`config.mk`:
```
export PLATFORM = ihp-sg13g2
export DESIGN_NAME = window_seq
export DESIGN_NICKNAME = d
export VERILOG_FILES = /design/src/rtl/window_seq_pkg.sv /design/src/rtl/window_addr_gen.sv /design/src/rtl/window_seq.sv
export SDC_FILE = /design/constraint.sdc
export NUM_CORES = 1
export LEC_CHECK = 0
export BUFFER_PORTS_ARGS = -buffer_cell sg13g2_buf_4
export CAP_MARGIN = 20
export CORE_ASPECT_RATIO = 0.75
export CORE_MARGIN = 22
export CORE_UTILIZATION = 32
export CTS_CLUSTER_SIZE = 8
export DETAILED_ROUTE_END_ITERATION = 8
export GPL_ROUTABILITY_DRIVEN = 1
export PLACE_DENSITY = 0.51
export SLEW_MARGIN = 0
export SYNTH_ARGS = -nofsm -noshare
export SYNTH_HDL_FRONTEND = slang
export SYNTH_SLANG_ARGS = --single-unit
```
`constraint.sdc`:
```
create_clock -name clk_in -period 1.9 [get_ports clk_in]
set_input_delay 0.38 -clock clk_in [delete_from_list [all_inputs] [get_ports clk_in]]
set_output_delay 0.38 -clock clk_in [all_outputs]
set_load 0.02 [all_outputs]
```
`src/rtl/window_seq_pkg.sv`:
```
// Shared types and default geometry for the sample-window sequencer.
package window_seq_pkg;

  localparam int SAMPLES_SIZE_DEF = 64;
  localparam int ADDR_W_DEF       = 6;
  localparam int HOP_DEF          = 16;
  localparam int OVR_W            = 8;

  typedef enum logic [1:0] {
    ST_FILL   = 2'd0,
    ST_IDLE   = 2'd1,
    ST_STREAM = 2'd2,
    ST_WAIT   = 2'd3
  } state_e;

  // Saturating increment for the overrun counter
  function automatic logic [OVR_W-1:0] sat_inc(input logic [OVR_W-1:0] v);
    logic [OVR_W-1:0] r;
    if (v == {OVR_W{1'b1}}) begin
      r = v;
    end else begin
      r = v + {{(OVR_W-1){1'b0}}, 1'b1};
    end
    return r;
  endfunction

endpackage

```
`src/rtl/window_addr_gen.sv`:
```
// Window read-address generator: latches the oldest slot and walks all
// SAMPLES_SIZE indices, advancing only when the consumer accepts.
module window_addr_gen
  import window_seq_pkg::*;
#(
  parameter int SAMPLES_SIZE = SAMPLES_SIZE_DEF,
  parameter int ADDR_W       = ADDR_W_DEF
) (
  input  logic              clk_i,
  input  logic              rst_i,
  input  logic              start_i,
  input  logic              stream_i,
  input  logic              ready_i,
  input  logic [ADDR_W-1:0] base_i,
  output logic [ADDR_W-1:0] idx_o,
  output logic              first_o,
  output logic              last_o,
  output logic              last_accept_o
);

  logic [ADDR_W-1:0] base_q, base_d;
  logic [ADDR_W-1:0] k_q, k_d;

  // Base latch and k counter next-state
  always_comb begin
    base_d = base_q;
    k_d    = k_q;
    if (start_i) begin
      base_d = base_i;
      k_d    = '0;
    end else if (stream_i && ready_i) begin
      k_d = k_q + ADDR_W'(1);
    end else begin
      k_d = k_q;
    end
  end

  // Base and k registers
  always_ff @(posedge clk_i or posedge rst_i) begin
    if (rst_i) begin
      base_q <= '0;
      k_q    <= '0;
    end else begin
      base_q <= base_d;
      k_q    <= k_d;
    end
  end

  // Index decode; natural wrap of base + k gives the circular walk
  always_comb begin
    idx_o         = '0;
    first_o       = 1'b0;
    last_o        = 1'b0;
    last_accept_o = 1'b0;
    if (stream_i) begin
      idx_o         = base_q + k_q;
      first_o       = (k_q == '0);
      last_o        = (k_q == ADDR_W'(SAMPLES_SIZE - 1));
      last_accept_o = ready_i && (k_q == ADDR_W'(SAMPLES_SIZE - 1));
    end else begin
      idx_o         = '0;
      first_o       = 1'b0;
      last_o        = 1'b0;
      last_accept_o = 1'b0;
    end
  end

endmodule

```
`src/rtl/window_seq.sv`:
```
// Sample-window sequencer: forwards sample strobes, tracks fill/hop, gates
// jobs on window energy and streams the buffer to a downstream consumer.
module window_seq
  import window_seq_pkg::*;
#(
  parameter int SAMPLES_SIZE = SAMPLES_SIZE_DEF,
  parameter int ADDR_W       = ADDR_W_DEF,
  parameter int HOP          = HOP_DEF
) (
  input  logic                clk_in,
  input  logic                rst_in,
  input  logic                sample_valid_in,
  output logic                sampler_ready_out,
  input  logic [ADDR_W-1:0]   offset_in,
  input  logic signed [31:0]  norm_in,
  input  logic signed [31:0]  threshold_in,
  output logic [ADDR_W-1:0]   rd_idx_out,
  output logic                rd_valid_out,
  output logic                rd_first_out,
  output logic                rd_last_out,
  input  logic                consumer_ready_in,
  input  logic                job_done_in,
  output logic                done_out,
  output logic                stale_out,
  output logic                gate_skip_out,
  output logic                full_out,
  output logic                busy_out,
  output logic [OVR_W-1:0]    overrun_count_out
);

  localparam int FILL_W = $clog2(SAMPLES_SIZE + 1);
  localparam int HOP_W  = $clog2(HOP);
  localparam logic [FILL_W-1:0] FILL_MAX = FILL_W'(SAMPLES_SIZE);
  localparam logic [HOP_W-1:0]  HOP_LAST = HOP_W'(HOP - 1);

  state_e            state_q, state_d;
  logic [FILL_W-1:0] fill_q, fill_d;
  logic [HOP_W-1:0]  hop_q, hop_d;
  logic              pend_q, pend_d;
  logic              smp_rdy_q;
  logic              stale_acc_q, stale_acc_d;
  logic [OVR_W-1:0]  ovr_q, ovr_d;
  logic              done_q, done_d;
  logic              stale_q, stale_d;
  logic              gate_skip_q, gate_skip_d;
  logic              rd_valid_q, busy_q, full_q;
  logic              start_s, stream_s, last_accept_s;

  assign stream_s = (state_q == ST_STREAM);

  window_addr_gen #(
    .SAMPLES_SIZE (SAMPLES_SIZE),
    .ADDR_W       (ADDR_W)
  ) u_addr_gen (
    .clk_i         (clk_in),
    .rst_i         (rst_in),
    .start_i       (start_s),
    .stream_i      (stream_s),
    .ready_i       (consumer_ready_in),
    .base_i        (offset_in),
    .idx_o         (rd_idx_out),
    .first_o       (rd_first_out),
    .last_o        (rd_last_out),
    .last_accept_o (last_accept_s)
  );

  // Counters, trigger pend, energy gate, overrun and FSM next-state
  always_comb begin
    state_d     = state_q;
    fill_d      = fill_q;
    hop_d       = hop_q;
    pend_d      = 1'b0;
    ovr_d       = ovr_q;
    gate_skip_d = 1'b0;
    done_d      = 1'b0;
    stale_d     = 1'b0;
    stale_acc_d = stale_acc_q;
    start_s     = 1'b0;

    if (smp_rdy_q) begin
      fill_d = (fill_q == FILL_MAX) ? fill_q : fill_q + FILL_W'(1);
      hop_d  = (hop_q == HOP_LAST) ? '0 : hop_q + HOP_W'(1);
      pend_d = (hop_q == HOP_LAST) && (fill_d == FILL_MAX);
    end else begin
      pend_d = 1'b0;
    end

    case (state_q)
      ST_FILL: begin
        if (fill_d == FILL_MAX) begin
          state_d = ST_IDLE;
        end else begin
          state_d = ST_FILL;
        end
      end
      ST_IDLE: begin
        if (pend_q && (norm_in > threshold_in)) begin
          start_s     = 1'b1;
          stale_acc_d = 1'b0;
          state_d     = ST_STREAM;
        end else if (pend_q) begin
          gate_skip_d = 1'b1;
        end else begin
          state_d = ST_IDLE;
        end
      end
      ST_STREAM: begin
        if (pend_q) begin
          ovr_d = sat_inc(ovr_q);
        end else begin
          ovr_d = ovr_q;
        end
        if (smp_rdy_q) begin
          stale_acc_d = 1'b1;
        end else begin
          stale_acc_d = stale_acc_q;
        end
        if (last_accept_s) begin
          state_d = ST_WAIT;
        end else begin
          state_d = ST_STREAM;
        end
      end
      ST_WAIT: begin
        if (pend_q) begin
          ovr_d = sat_inc(ovr_q);
        end else begin
          ovr_d = ovr_q;
        end
        if (job_done_in) begin
          state_d = ST_IDLE;
          done_d  = 1'b1;
          stale_d = stale_acc_q;
        end else begin
          state_d = ST_WAIT;
        end
      end
      default: state_d = ST_FILL;
    endcase
  end

  // State, counters and registered outputs
  always_ff @(posedge clk_in or posedge rst_in) begin
    if (rst_in) begin
      state_q     <= ST_FILL;
      fill_q      <= '0;
      hop_q       <= '0;
      pend_q      <= 1'b0;
      smp_rdy_q   <= 1'b0;
      stale_acc_q <= 1'b0;
      ovr_q       <= '0;
      done_q      <= 1'b0;
      stale_q     <= 1'b0;
      gate_skip_q <= 1'b0;
      rd_valid_q  <= 1'b0;
      busy_q      <= 1'b0;
      full_q      <= 1'b0;
    end else begin
      state_q     <= state_d;
      fill_q      <= fill_d;
      hop_q       <= hop_d;
      pend_q      <= pend_d;
      smp_rdy_q   <= sample_valid_in;
      stale_acc_q <= stale_acc_d;
      ovr_q       <= ovr_d;
      done_q      <= done_d;
      stale_q     <= stale_d;
      gate_skip_q <= gate_skip_d;
      rd_valid_q  <= (state_d == ST_STREAM);
      busy_q      <= (state_d == ST_STREAM) || (state_d == ST_WAIT);
      full_q      <= (fill_d == FILL_MAX);
    end
  end

  assign sampler_ready_out = smp_rdy_q;
  assign rd_valid_out      = rd_valid_q;
  assign done_out          = done_q;
  assign stale_out         = stale_q;
  assign gate_skip_out     = gate_skip_q;
  assign full_out          = full_q;
  assign busy_out          = busy_q;
  assign overrun_count_out = ovr_q;

endmodule

```
==> impl_metrics.ini, run 1 <==
[synthesis]
synth_mux_area_share_pct = 2.34
ys_seq_area_share_pct = 41.0
syn_inst = 324
synth_compound_area_share_pct = 9.16
synth_comb_area_leader = simple AND/OR/NAND/NOR gates
netlist_area_mm2 = 0.00489
yosys_register_bits = 41
synthSimpleGateAreaFrac_pct = 27.5
synthDistinctLibCells = 27
yosys_warnings = 1
synth.avg_cell_area_um2 = 15.1
synth_nets = 399
synth_xor_area_share_pct = 15.4

[critical_path]
cp_max_fo = 8
critPathLaunchType = register
cp-end-kind = output pin
worstPathArrival_ns = 1.35
r2r_slack_ns = 0.61
critPathKind = register to output pin
r2r_start = state_q[1]
cp.required_ns = 1.52
reg2reg_depth = 8
r2r-end = u_addr_gen.k_q[5]

[clocking]
cts_tree = built
clock_sinks = 41
hold_buffers = 0
cts_buffer_depth = 2
cts_made_buffers = 9
clock-root-buffer = buf_8
htree_num_levels = 3
clkTransAtPathRegs_ns = 0.03
clock_latency_ns = 0.17

[cells_and_area]
layout_commonest_cell = buf_4
area_delta_synth_final_pct = 34.0
mostFrequentLayoutCells = buf_4, dfrbpq_1, xnor2_1
drive_gt1_share_pct = 25.5
stdcell_area_mm2 = 0.00656
layout.nets = 513
fillers = 943
diodes = 0

[global_routing]
grt_pass1_vias = 2711
overflow = 0
track_usage_pct = 5.60
antenna_found_initial = 0
grt_max_degree = 9
grt_pass1_wl_um = 17500

[power]
p_per_area_mw_per_mm2 = 345
power.static_leakage_uw = 0.573
ir_drop_mv = 4.30

[placed_design]
placed_cell_area_mm2 = 0.00630
gp_congestion = 0.497
dp_hpwl_um = 9440
port_buffers = 97

[timing]
slew_headroom_pct = 88.6
finClkSkew_ns = 0.00290
fin_crit_ns = 1.73
drv_fanout = 0
max_freq_mhz = 580
drv_slew = 0
hold_viol = 0
tns_ns = 0
rsz0062_at_grt = no
setup_viol = 0
fin_crit_sh_pct = 90.8
tightest_slew_ns = 0.285

[floorplan]
ios = 98
tapCellCount = 0
core_area_mm2 = 0.0151
die_area_mm2 = 0.0282
initial_core_util_pct = 32.4
die_h_um = 151
die_w_um = 187
row_count = 28

[min_path]
min_path_type = register to register
hold_path_depth = 1
min-delay-start = hop_q[3]
min_to = hop_q[3]

[drt]
drt_iter0_drc = 84
dr.pass1.iters = 4
ant_nets = 0
drt-wirelength-per-cell_um = 24.7
via_per_inst = 5.58
vias = 2474
route.detailed.drc = 0
wl_um = 10900

[status]
outcome = complete, no violations

[job]
drv_cap = 0
[registers in the layout (all words and copies together) (netlist names), 2 cells and up]
| name | cells |
|---|---|
| overrun_count_out | 8 |
| fill_q | 7 |
| u_addr_gen.base_q | 6 |
| u_addr_gen.k_q | 6 |
| hop_q | 4 |
| state_q | 2 |
[Yosys cell counts]
master	count	area, µm²
buf_16	1	45.4
inv_1	26	142
or3_1	2	25.4
and3_1	1	12.7
nand2b_1	20	181
nor2b_1	20	181
a221oi_1	8	116
nand2_1	26	189
mux2_2	3	59.9
o21ai_1	15	136
nand4_1	11	120
a21oi_1	14	127
xnor2_1	37	537
buf_4	1	14.5
nor4_1	8	87.1
buf_1	3	21.8
nor3_1	13	118
nor2_1	23	167
and2_1	11	99.8
dfrbpq_1	41	2010
nand3b_1	2	25.4
xor2_1	15	218
mux2_1	3	54.4
a22oi_1	4	43.4
nand3_1	12	109
a21o_1	2	25.4
or4_1	2	29.0
[worst max-delay path by stage]
stage / startpoint / to / slack, ns / depth (start not counted)
global route: u_addr_gen.k_q[0] / rd_idx_out[5] / 0.03 / 9
CTS: u_addr_gen.k_q[0] / rd_idx_out[5] / 0.07 / 9
floorplan: threshold_in[29] / u_addr_gen.base_q[2] / 0.31 / 10
global placement: threshold_in[30] / u_addr_gen.base_q[0] / 0.09 / 10
finish: u_addr_gen.k_q[0] / rd_idx_out[5] / 0.17 / 9
detailed placement: threshold_in[29] / u_addr_gen.base_q[5] / 0.05 / 10
[layout make-up]
cell class | instances | area, µm² | area share [%]
Inverter | 26 | 142 | 2.16
Sequential cell | 41 | 2010 | 30.7
Clock buffer | 9 | 212 | 3.24
Timing Repair Buffer | 108 | 1490 | 22.7
Multi-Input combinational cell | 252 | 2670 | 40.6
Clock inverter | 7 | 38.1 | 0.581
[timing repair]
action	CTS	global route
endpoints found under the hold margin	0	0
endpoints found under the setup margin	0	2
gates resized for setup	0	2
setup buffers	0	1
[critical path, stage by stage, from the launching register on]
cell      delay [ns]
dfrbpq_2        0.22
a21oi_1         0.09
o21ai_1         0.13
o21ai_1         0.16
nand2_2         0.10
a221oi_1        0.14
nor2_1          0.07
xnor2_1         0.09
nor2_1          0.07
buf_4           0.11
[metrics by stage]
| step | utilization [%] | hold slack (ns) | total power (µW) | setup slack, ns | instances |
|---|---|---|---|---|---|
| after floorplan | - | 0.260 | 1540 | 0.308 | 324 |
| after global placement | 41.7 | 0.271 | 1680 | 0.0949 | 426 |
| after detailed placement | 41.7 | 0.273 | 1690 | 0.0542 | 426 |
| after CTS | 43.4 | 0.282 | 2290 | 0.0688 | 442 |
| after global routing | 43.5 | 0.270 | 2360 | 0.0277 | 443 |
| final | 43.5 | 0.278 | 2260 | 0.175 | 443 |
[metal layers]
layer / wire [µm] / up-vias / share of wire, % / global-route usage [%]
Metal1: - / 1364 / - / -
Metal2: 6240 / 1098 / 57 / 14.4
Metal3: 4660 / 12 / 43 / 8.69
Metal4: 43 / 0 / 0.39 / 0
Metal5: 0 / - / 0 / 0
[logic make-up (layout without fill, tap and decap cells)]
group                  count (synthesis)  count (layout)
AO/OA/AOI/OAI                         43              43
XOR/XNOR                              52              52
multiplexers                           6               6
flip-flops                            41              41
buffers and inverters                 31             150
AND/OR/NAND/NOR                      151             151
[power breakdown]
group	switching [µW]	total [µW]	internal, µW
clock network	229	589	359
logic	120	302	182
registers	63.4	1370	1310
Note: power is estimated with default switching activity, not from simulation.
==> run 2: changes to the inputs <==
- CAP_MARGIN: 20 -> 5
- RECOVER_POWER: default -> 100
==> impl_metrics.ini, run 2 (synthesis gave the netlist of run 1 again) <==
[timing]
setup_ws_ns = 0.174
hold_viol = 0
drv_fanout = 0
max_freq_mhz = 579
tns_ns = 0
drv_slew = 0
rsz0062_at_grt = no
setup_viol = 0
tightest_slew_ns = 0.285
hold_slack_ns = 0.278
finClkSkew_ns = 0.00296
fin_crit_ns = 1.73
fin_crit_sh_pct = 90.8
slew_headroom_pct = 88.6

[placed_design]
dp_slack_ns = 0.0542
gp_congestion = 0.497
dp_hpwl_um = 9440
port_buffers = 97

[cells_and_area]
diodes = 0
mostFrequentLayoutCells = buf_4, dfrbpq_1, xnor2_1
area_delta_synth_final_pct = 30.8
layout.nets = 513
fillers = 960
layout_commonest_cell = buf_4
seq_area_mm2 = 0.00201
multi_input_area_mm2 = 0.00267
largest_reg_flops = 8
drive_gt1_share_pct = 19.9

[critical_path]
worstPathArrival_ns = 1.35
crit_family = compound AO/OA/AOI/OAI gates
reg2reg_depth = 8
r2r_start = state_q[1]
r2r-end = u_addr_gen.k_q[5]
cp.required_ns = 1.52
slowest_delay_ns = 0.22
worst-path-buf-inv = 1
worstPathCellList = a21oi_1, o21ai_1, o21ai_1, nand2_2, a221oi_1, nor2_1, xnor2_1, nor2_1, buf_1
critPathLaunchType = register
r2r_slack_ns = 0.62
cp-end-kind = output pin
cp_max_fo = 8
critPathKind = register to output pin
slowest_stage = dfrbpq_2

[global_routing]
antenna_found_initial = 0
overflow = 0
track_usage_pct = 5.60
grt_pass1_wl_um = 17500
grt_max_degree = 9
grt_pass1_vias = 2711

[floorplan]
tapCellCount = 0
initial_core_util_pct = 32.4
core_area_mm2 = 0.0151
die_w_um = 187
ios = 98
row_count = 28
die_area_mm2 = 0.0282
die_h_um = 151

[power]
p_per_area_mw_per_mm2 = 353
power.static_leakage_uw = 0.576
ir_drop_mv = 4.30
p_total_uw = 2260

[min_path]
min_path_type = register to register
hold_path_depth = 1
min-delay-start = hop_q[3]
min_to = hop_q[3]

[drt]
drt-wirelength-per-cell_um = 24.8
vias = 2480
drt_iter0_drc = 90
wl_um = 11000
ant_nets = 0
via_per_inst = 5.60
dr.pass1.iters = 4
route.detailed.drc = 0

[clocking]
cts_tree = built
hold_buffers = 0
cts_buffer_depth = 2
clock_latency_ns = 0.17
clock-root-buffer = buf_8
clock_sinks = 41
clkTransAtPathRegs_ns = 0.03
cts_made_buffers = 9
htree_num_levels = 3

[status]
outcome = complete, no violations

[job]
drv_cap = 0
run 2: cell type report:
| class | instances | share of cell area, % |
|---|---|---|
| timing repair buffer | 108 | 20.9 |
| clock buffer | 9 | 3.32 |
| sequential | 41 | 31.4 |
| inverter | 26 | 2.21 |
| multi-input combinational | 252 | 41.6 |
| clock inverter | 7 | 0.595 |
run 2: metal layers:
| layer | vias up | share of wire [%] | GRT usage [%] | wire, µm |
|---|---|---|---|---|
| Metal5 | - | 0 | 0 | 0 |
| Metal2 | 1106 | 57 | 14.4 | 6230 |
| Metal4 | 0 | 0.33 | 0 | 36 |
| Metal1 | 1364 | - | - | - |
| Metal3 | 10 | 43 | 8.69 | 4710 |
run 2: timing repair:
| item | 4_1_cts | 5_1_grt |
|---|---|---|
| gates resized for setup | 0 | 2 |
| setup endpoints to repair | 0 | 2 |
| setup buffers | 0 | 1 |
run 2: metrics by stage:
stage	utilization (%)	std cells	cell area, µm²
finish	42.4	443	6400
global route	42.4	443	6400
CTS	43.4	442	6550
detailed placement	41.7	426	6300
global placement	41.7	426	6300
floorplan	-	324	4890
run 2: worst reg2reg max path, stage by stage (launching register included):
cell      delay (ns)
dfrbpq_1        0.23
inv_1           0.10
nor2_1          0.15
nand2_1         0.12
nor2_1          0.13
and3_1          0.17
nand2_1         0.08
xnor2_1         0.11
and2_1          0.08
run 2: worst max path at each step:
stage | start | to | slack [ns] | cells past startpoint
after floorplan | threshold_in[29] | u_addr_gen.base_q[2] | 0.31 | 10
after global placement | threshold_in[30] | u_addr_gen.base_q[0] | 0.09 | 10
after detailed placement | threshold_in[29] | u_addr_gen.base_q[5] | 0.05 | 10
after CTS | u_addr_gen.k_q[0] | rd_idx_out[5] | 0.07 | 9
after global routing | u_addr_gen.k_q[0] | rd_idx_out[5] | 0.02 | 9
final | u_addr_gen.k_q[0] | rd_idx_out[5] | 0.17 | 9
run 2: power by group:
group,internal [µW],total (µW),switching [µW]
sequential,1310,1370,63.2
combinational,178,298,120
clock,359,588,229
